### src/rtl/fetch_stage_pkg.sv
// Shared types and constants for the instruction fetch stage.
package fetch_stage_pkg;

  localparam int unsigned INSTR_W          = 32;
  localparam logic [31:0] PC_INC           = 32'd4;
  localparam logic [31:0] RESET_PC_DEFAULT = 32'h0000_0000;

  typedef enum logic [1:0] {
    BOOT = 2'd0,
    RUN  = 2'd1,
    ERR  = 2'd2
  } fetch_state_e;

endpackage

### src/rtl/fetch_stage_if.sv
// Bundle of memory, redirect, decode-handshake and status signals of the fetch stage.
interface fetch_stage_if;
  import fetch_stage_pkg::*;

  logic [31:0]        imem_addr;
  logic [INSTR_W-1:0] imem_instr;
  logic               redirect_valid;
  logic [31:0]        redirect_target;
  logic               out_valid;
  logic               out_ready;
  logic [INSTR_W-1:0] out_instr;
  logic [31:0]        out_pc;
  logic [31:0]        out_pc_plus4;
  logic               fetch_err;
  logic [31:0]        fetch_count;

  modport master (
    output imem_addr, out_valid, out_instr, out_pc, out_pc_plus4, fetch_err, fetch_count,
    input  imem_instr, redirect_valid, redirect_target, out_ready
  );

  modport slave (
    input  imem_addr, out_valid, out_instr, out_pc, out_pc_plus4, fetch_err, fetch_count,
    output imem_instr, redirect_valid, redirect_target, out_ready
  );

endinterface

### src/rtl/fetch_stage_out_reg.sv
// Valid/ready output register of the fetch stage: holds instr, pc and pc+4.
module fetch_out_reg
  import fetch_stage_pkg::*;
(
  input  logic               clk,
  input  logic               rst_n,
  input  logic               load_i,
  input  logic               flush_i,
  input  logic [INSTR_W-1:0] instr_i,
  input  logic [31:0]        pc_i,
  output logic               valid_o,
  output logic [INSTR_W-1:0] instr_o,
  output logic [31:0]        pc_o,
  output logic [31:0]        pc_plus4_o
);

  logic               valid_q;
  logic [INSTR_W-1:0] instr_q;
  logic [31:0]        pc_q;
  logic [31:0]        pc_plus4_q;

  // Flush only drops valid; the stale payload is harmless and saves muxing.
  always_ff @(posedge clk or negedge rst_n) begin
    if (!rst_n) begin
      valid_q    <= 1'b0;
      instr_q    <= '0;
      pc_q       <= '0;
      pc_plus4_q <= '0;
    end else if (flush_i) begin
      valid_q    <= 1'b0;
    end else if (load_i) begin
      valid_q    <= 1'b1;
      instr_q    <= instr_i;
      pc_q       <= pc_i;
      pc_plus4_q <= pc_i + PC_INC;
    end
  end

  assign valid_o    = valid_q;
  assign instr_o    = instr_q;
  assign pc_o       = pc_q;
  assign pc_plus4_o = pc_plus4_q;

endmodule

### src/rtl/fetch_stage.sv
// Instruction fetch stage: owns the PC, drives imem, and presents instructions to decode.
module fetch_stage
  import fetch_stage_pkg::*;
#(
  parameter logic [31:0] RESET_PC   = RESET_PC_DEFAULT,
  parameter int unsigned IMEM_BYTES = 32
) (
  input  logic          clk,
  input  logic          rst_n,
  fetch_stage_if.master bus
);

  localparam logic [31:0] IMEM_LIMIT = 32'(IMEM_BYTES);

  fetch_state_e state_q, state_d;
  logic [31:0]  pc_q, pc_d;
  logic [31:0]  count_q, count_d;
  logic         load_o, flush_o;
  logic         out_valid;
  logic         fire, load, redir_bad;

  assign fire      = (state_q == RUN) && out_valid && bus.out_ready;
  assign load      = !out_valid || bus.out_ready;
  assign redir_bad = (bus.redirect_target[1:0] != 2'b00) || (bus.redirect_target >= IMEM_LIMIT);

  always_comb begin
    state_d = state_q;
    pc_d    = pc_q;
    load_o  = 1'b0;
    flush_o = 1'b0;
    count_d = count_q + 32'(fire);
    unique case (state_q)
      BOOT: state_d = RUN;
      RUN: begin
        if (bus.redirect_valid && redir_bad) begin
          state_d = ERR;
          flush_o = 1'b1;
        end else if (bus.redirect_valid) begin
          pc_d    = bus.redirect_target;
          flush_o = 1'b1;
        end else if (load) begin
          // pc only leaves the legal range by stepping past the last word.
          if (pc_q >= IMEM_LIMIT) begin
            state_d = ERR;
            flush_o = 1'b1;
          end else begin
            load_o = 1'b1;
            pc_d   = pc_q + PC_INC;
          end
        end
      end
      ERR:     flush_o = 1'b1;
      default: state_d = ERR;
    endcase
  end

  always_ff @(posedge clk or negedge rst_n) begin
    if (!rst_n) begin
      state_q <= BOOT;
      pc_q    <= RESET_PC;
      count_q <= '0;
    end else begin
      state_q <= state_d;
      pc_q    <= pc_d;
      count_q <= count_d;
    end
  end

  fetch_out_reg u_out_reg (
    .clk        (clk),
    .rst_n      (rst_n),
    .load_i     (load_o),
    .flush_i    (flush_o),
    .instr_i    (bus.imem_instr),
    .pc_i       (pc_q),
    .valid_o    (out_valid),
    .instr_o    (bus.out_instr),
    .pc_o       (bus.out_pc),
    .pc_plus4_o (bus.out_pc_plus4)
  );

  assign bus.out_valid   = out_valid;
  assign bus.imem_addr   = pc_q;
  assign bus.fetch_err   = (state_q == ERR);
  assign bus.fetch_count = count_q;

endmodule

### src/flat_wrapper.sv
// flat-port wrapper written by rule: the top's interface ports become plain ports
module fetch_stage_flat import fetch_stage_pkg::*;
#(
  parameter logic [31:0] RESET_PC   = RESET_PC_DEFAULT,
  parameter int unsigned IMEM_BYTES = 32
)
  (clk, rst_n, bus_imem_addr, bus_out_valid, bus_out_instr, bus_out_pc, bus_out_pc_plus4, bus_fetch_err, bus_fetch_count, bus_imem_instr, bus_redirect_valid, bus_redirect_target, bus_out_ready);
  fetch_stage_if bus_i ();
  input  logic clk;
  input  logic rst_n;
  output wire logic [$bits(bus_i.imem_addr)-1:0] bus_imem_addr;
  output wire logic [$bits(bus_i.out_valid)-1:0] bus_out_valid;
  output wire logic [$bits(bus_i.out_instr)-1:0] bus_out_instr;
  output wire logic [$bits(bus_i.out_pc)-1:0] bus_out_pc;
  output wire logic [$bits(bus_i.out_pc_plus4)-1:0] bus_out_pc_plus4;
  output wire logic [$bits(bus_i.fetch_err)-1:0] bus_fetch_err;
  output wire logic [$bits(bus_i.fetch_count)-1:0] bus_fetch_count;
  input wire logic [$bits(bus_i.imem_instr)-1:0] bus_imem_instr;
  input wire logic [$bits(bus_i.redirect_valid)-1:0] bus_redirect_valid;
  input wire logic [$bits(bus_i.redirect_target)-1:0] bus_redirect_target;
  input wire logic [$bits(bus_i.out_ready)-1:0] bus_out_ready;
  assign bus_imem_addr = bus_i.imem_addr;
  assign bus_out_valid = bus_i.out_valid;
  assign bus_out_instr = bus_i.out_instr;
  assign bus_out_pc = bus_i.out_pc;
  assign bus_out_pc_plus4 = bus_i.out_pc_plus4;
  assign bus_fetch_err = bus_i.fetch_err;
  assign bus_fetch_count = bus_i.fetch_count;
  assign bus_i.imem_instr = bus_imem_instr;
  assign bus_i.redirect_valid = bus_redirect_valid;
  assign bus_i.redirect_target = bus_redirect_target;
  assign bus_i.out_ready = bus_out_ready;
  fetch_stage #(.RESET_PC(RESET_PC), .IMEM_BYTES(IMEM_BYTES)) u_core (.clk(clk), .rst_n(rst_n), .bus(bus_i));
endmodule
### config.mk
export PLATFORM = asap7
export DESIGN_NAME = fetch_stage_flat
export DESIGN_NICKNAME = d
export VERILOG_FILES = /design/src/rtl/fetch_stage_pkg.sv /design/src/rtl/fetch_stage_if.sv /design/src/rtl/fetch_stage_out_reg.sv /design/src/rtl/fetch_stage.sv /design/src/flat_wrapper.sv
export SDC_FILE = /design/constraint.sdc
export NUM_CORES = 1
export LEC_CHECK = 0
export BUFFER_PORTS_ARGS = -buffer_cell BUFx2_ASAP7_75t_R
export CAP_MARGIN = 20
export CORE_MARGIN = 2.5
export CORE_UTILIZATION = 35
export CORNER = TC
export CTS_BUF_LIST = BUFx4_ASAP7_75t_R BUFx8_ASAP7_75t_R
export DETAILED_ROUTE_END_ITERATION = 10
export HOLD_SLACK_MARGIN = 12.0
export MAX_ROUTING_LAYER = M5
export PLACE_DENSITY = 0.7
export SETUP_SLACK_MARGIN = 40.0
export SLEW_MARGIN = 25
export SYNTH_ARGS = -nofsm -noshare
export SYNTH_HDL_FRONTEND = slang
export SYNTH_SLANG_ARGS = --single-unit
### constraint.sdc
# times in ps, capacitances in fF
create_clock -name clk -period 649 [get_ports clk]
set_input_delay 97.35 -clock clk [delete_from_list [all_inputs] [get_ports clk]]
set_output_delay 97.35 -clock clk [all_outputs]
set_load 10 [all_outputs]
==> flow_summary.yaml <==
logic_synthesis:
  ys_warn_count: 1
  synth_ff_type: "DFFASRHQNx1"
  synth_async_sr_flop_share: 1.000
  syn_area_um2: 103.6
  ys_seq_area_frac: 0.5888
  syn_inst: 672
  synth.ff_latch_count: 161
  avgSynthCellArea_um2: 0.1542
  synth_cell_types: 35
pwr:
  p_per_area_nw_per_um2: 3736
  power.leakage_nw: 105.5
  vdd_drop_max_mv: 1.357
critical_path:
  crit_path_start_kind: "flop"
  critPathMaxStageDelay_ps: 92
  path_class: "reg2reg"
  cp.required_ps: 719
  critical_path.top_delay_family: "simple AND/OR/NAND/NOR gates"
  crit_path_end_kind: "flop"
  crit_chain: "INVx2 > OR5x1 > OR4x2 > AOI22x1 > BUFx3 > NOR2x1"
  critical_path_peak_fanout: 19
  critPathBufInv: 2
  cp_data_arrival_time_ps: 484
  cpMaxStageDelayCell: "DFFASRHQNx1"
min_path:
  worstHoldPathType: "in2async"
timing:
  fin_worst_skew_ps: 6.332
  period_share: 0.6375
  relSlewSlack: 0.5848
  slew_violations: 0
  rsz0062_at_grt: "no"
  setup_tns_ps: 0
  setup_viol_count_final: 0
  fmax_mhz: 2417
  worstMarginPinSlew_ps: 132.8
  finalHoldViolCount: 0
  period_minus_slack_ps: 413.8
cells_and_area:
  fin_util: 0.4680
  ff_latch_area_um2: 61.03
  nets: 1130
  multi_input_comb_area_um2: 32.76
  syn_to_final_growth_pct: 29.40
  layout-drive-gt1-share: 0.3423
  n_antenna_cell: 0
  nFillCells: 1491
routing:
  vias: 7086
  wl_um: 2544
  drcViolationCount: 0
  wire_per_inst_um: 2.122
  drt_first_pass_iters: 4
  drt-initial-drc-count: 215
  ant_nets: 0
  viasPerCell: 5.910
placed_design:
  gp_congestion: 0.5743
  dp_hpwl_um: 1985
  portBuffers: 229
clocking:
  cts_sinks: 161
  ctsResizeCount: 0
  cts_hold_buffers: 0
  path_clk_slew_ps: 20
  cts_buffers: 17
  cts_tree: "done"
  post-cts-setup-buffers: 0
  cts.htree.levels: 4
  insertion_delay_ps: 81
  clk_path_buf_depth: 2
  root_buffer: "BUFx4"
grt:
  grt_max_degree: 162
  grt-ovfl-total: 0
  grt_pass1_wl_um: 3764
  grt_use_total: 0.08043
  grt_pass1_vias: 6434
die:
  io_pins: 230
  die_w_um: 22.21
  rows: 62
  die-area_um2: 493.2
  initial_core_util: 0.3617
  die_h_um: 22.21
  coreArea_um2: 286.6
outcome:
  status: "finished clean"
flow_run:
  drv_cap: 0
[area by class of cell]
type                       count  area share
tap                          124     0.02696
timing repair buffer         237      0.1364
clock inverter                13    0.008044
tie                          161     0.05251
inverter                     164     0.05359
sequential                   161      0.4551
multi-input combinational    320      0.2443
clock buffer                  19     0.02315
[cell usage after synthesis (all sizes together), types with 2 or more instances]
library cell	instances	area (µm²)
AND2	40	3.499
AND3	12	1.050
AND4	12	1.225
AND5	4	0.4666
AO21	37	3.237
AOI22	2	0.2916
BUF	26	2.624
DFFASRHQN	161	61.03
INV	164	7.188
NAND2	9	0.7873
NOR2	93	8.719
OA21	14	1.429
OAI21	5	0.5832
OR2	7	0.6124
OR3	16	1.400
OR4	24	2.464
OR5	7	0.8165
XNOR2	30	4.913
[routing by layer]
layer | track usage | vias up | wire length, µm
M7 | - | - | 0
M3 | 0.1126 | 412 | 1114
M2 | 0.1261 | 3871 | 896
M1 | - | 2655 | -
M4 | 0.04053 | 148 | 351
M5 | 0.02650 | 0 | 182
M6 | - | 0 | 0
[through the flow]
step | power (mW) | std cells | cell area (µm²) | hold WS [ps] | worst slack (ps)
6_report | 0.5011 | 1199 | 134.1 | 32.06 | 235.2
5_1_grt | 0.5175 | 1199 | 134.1 | 25.65 | 220.4
4_1_cts | 0.5041 | 1197 | 133.2 | 33.31 | 238.2
3_5_place_dp | 0.2913 | 1165 | 129.1 | 59.06 | 184.9
3_3_place_gp | 0.2909 | 1165 | 129.1 | 58.86 | 192.1
2_1_floorplan | 0.2703 | 832 | 110.6 | 56.93 | 319.6
[sequential cells by signal, summed over array words and instances, names as in the netlist]
signal	flops
u_core.u_out_reg.pc_plus4_o	30
u_core.u_out_reg.instr_o	32
u_core.bus.fetch_count	32
u_core.bus.imem_addr	32
u_core.state_q	2
u_core.u_out_reg.pc_o	32
u_core.u_out_reg.valid_o	1
[layout by cell type, fill, tap and decap left out, drive strengths merged]
cell type / count
OR5: 7
OR3: 16
NOR2: 93
OA211: 1
AOI221: 1
AO32: 1
XNOR2: 30
AO221: 1
OAI22: 1
INV: 177
AND2: 40
NAND3: 1
DFFASRHQN: 161
AND5: 4
OA22: 1
AO211: 1
AOI22: 2
TIEHI: 161
OR2: 7
AND3: 12
OA21: 14
OR4: 24
OAI21: 5
AND4: 12
BUF: 256
NAND2: 9
AO21: 37
[cells by family after synthesis]
group / after synthesis / share of synthesized area
other: 1 / 0.0004220
AOI/OAI and AO/OA: 65 / 0.06414
and+or+nand+nor: 225 / 0.2045
xor gates and xnor gates: 30 / 0.04740
DFF: 161 / 0.5888
buffers and inverters: 190 / 0.09467
[final timing paths]
kind                       slack, ps                                  startpoint                                    endpoint  depth (start not counted)
setup / recovery                 235               u_core.state_q[1]$_DFFE_PN0P_        u_core.bus.imem_addr[14]$_DFFE_PN0P_                          6
hold / removal                    32                                       rst_n        u_core.bus.fetch_count[16]$_DFF_PN0_                          2
setup reg to reg                 235               u_core.state_q[1]$_DFFE_PN0P_        u_core.bus.imem_addr[14]$_DFFE_PN0P_                          6
hold reg to reg                   58  u_core.u_out_reg.pc_plus4_o[7]$_DFFE_PN0P_  u_core.u_out_reg.pc_plus4_o[7]$_DFFE_PN0P_                          1
max in group asynchronous        518                                       rst_n    u_core.u_out_reg.instr_o[27]$_DFFE_PN0P_                          3
min in group clk                  38                      bus_redirect_target[2]         u_core.bus.imem_addr[2]$_DFFE_PN0P_                          3
[report_power, final]
part | switching (mW) | leakage [nW] | internal (mW)
Sequential | 0.00556 | 29.3 | 0.225
Combinational | 0.0390 | 70.7 | 0.0171
Clock | 0.114 | 5.41 | 0.100
Power figures use the tool's default switching activity.
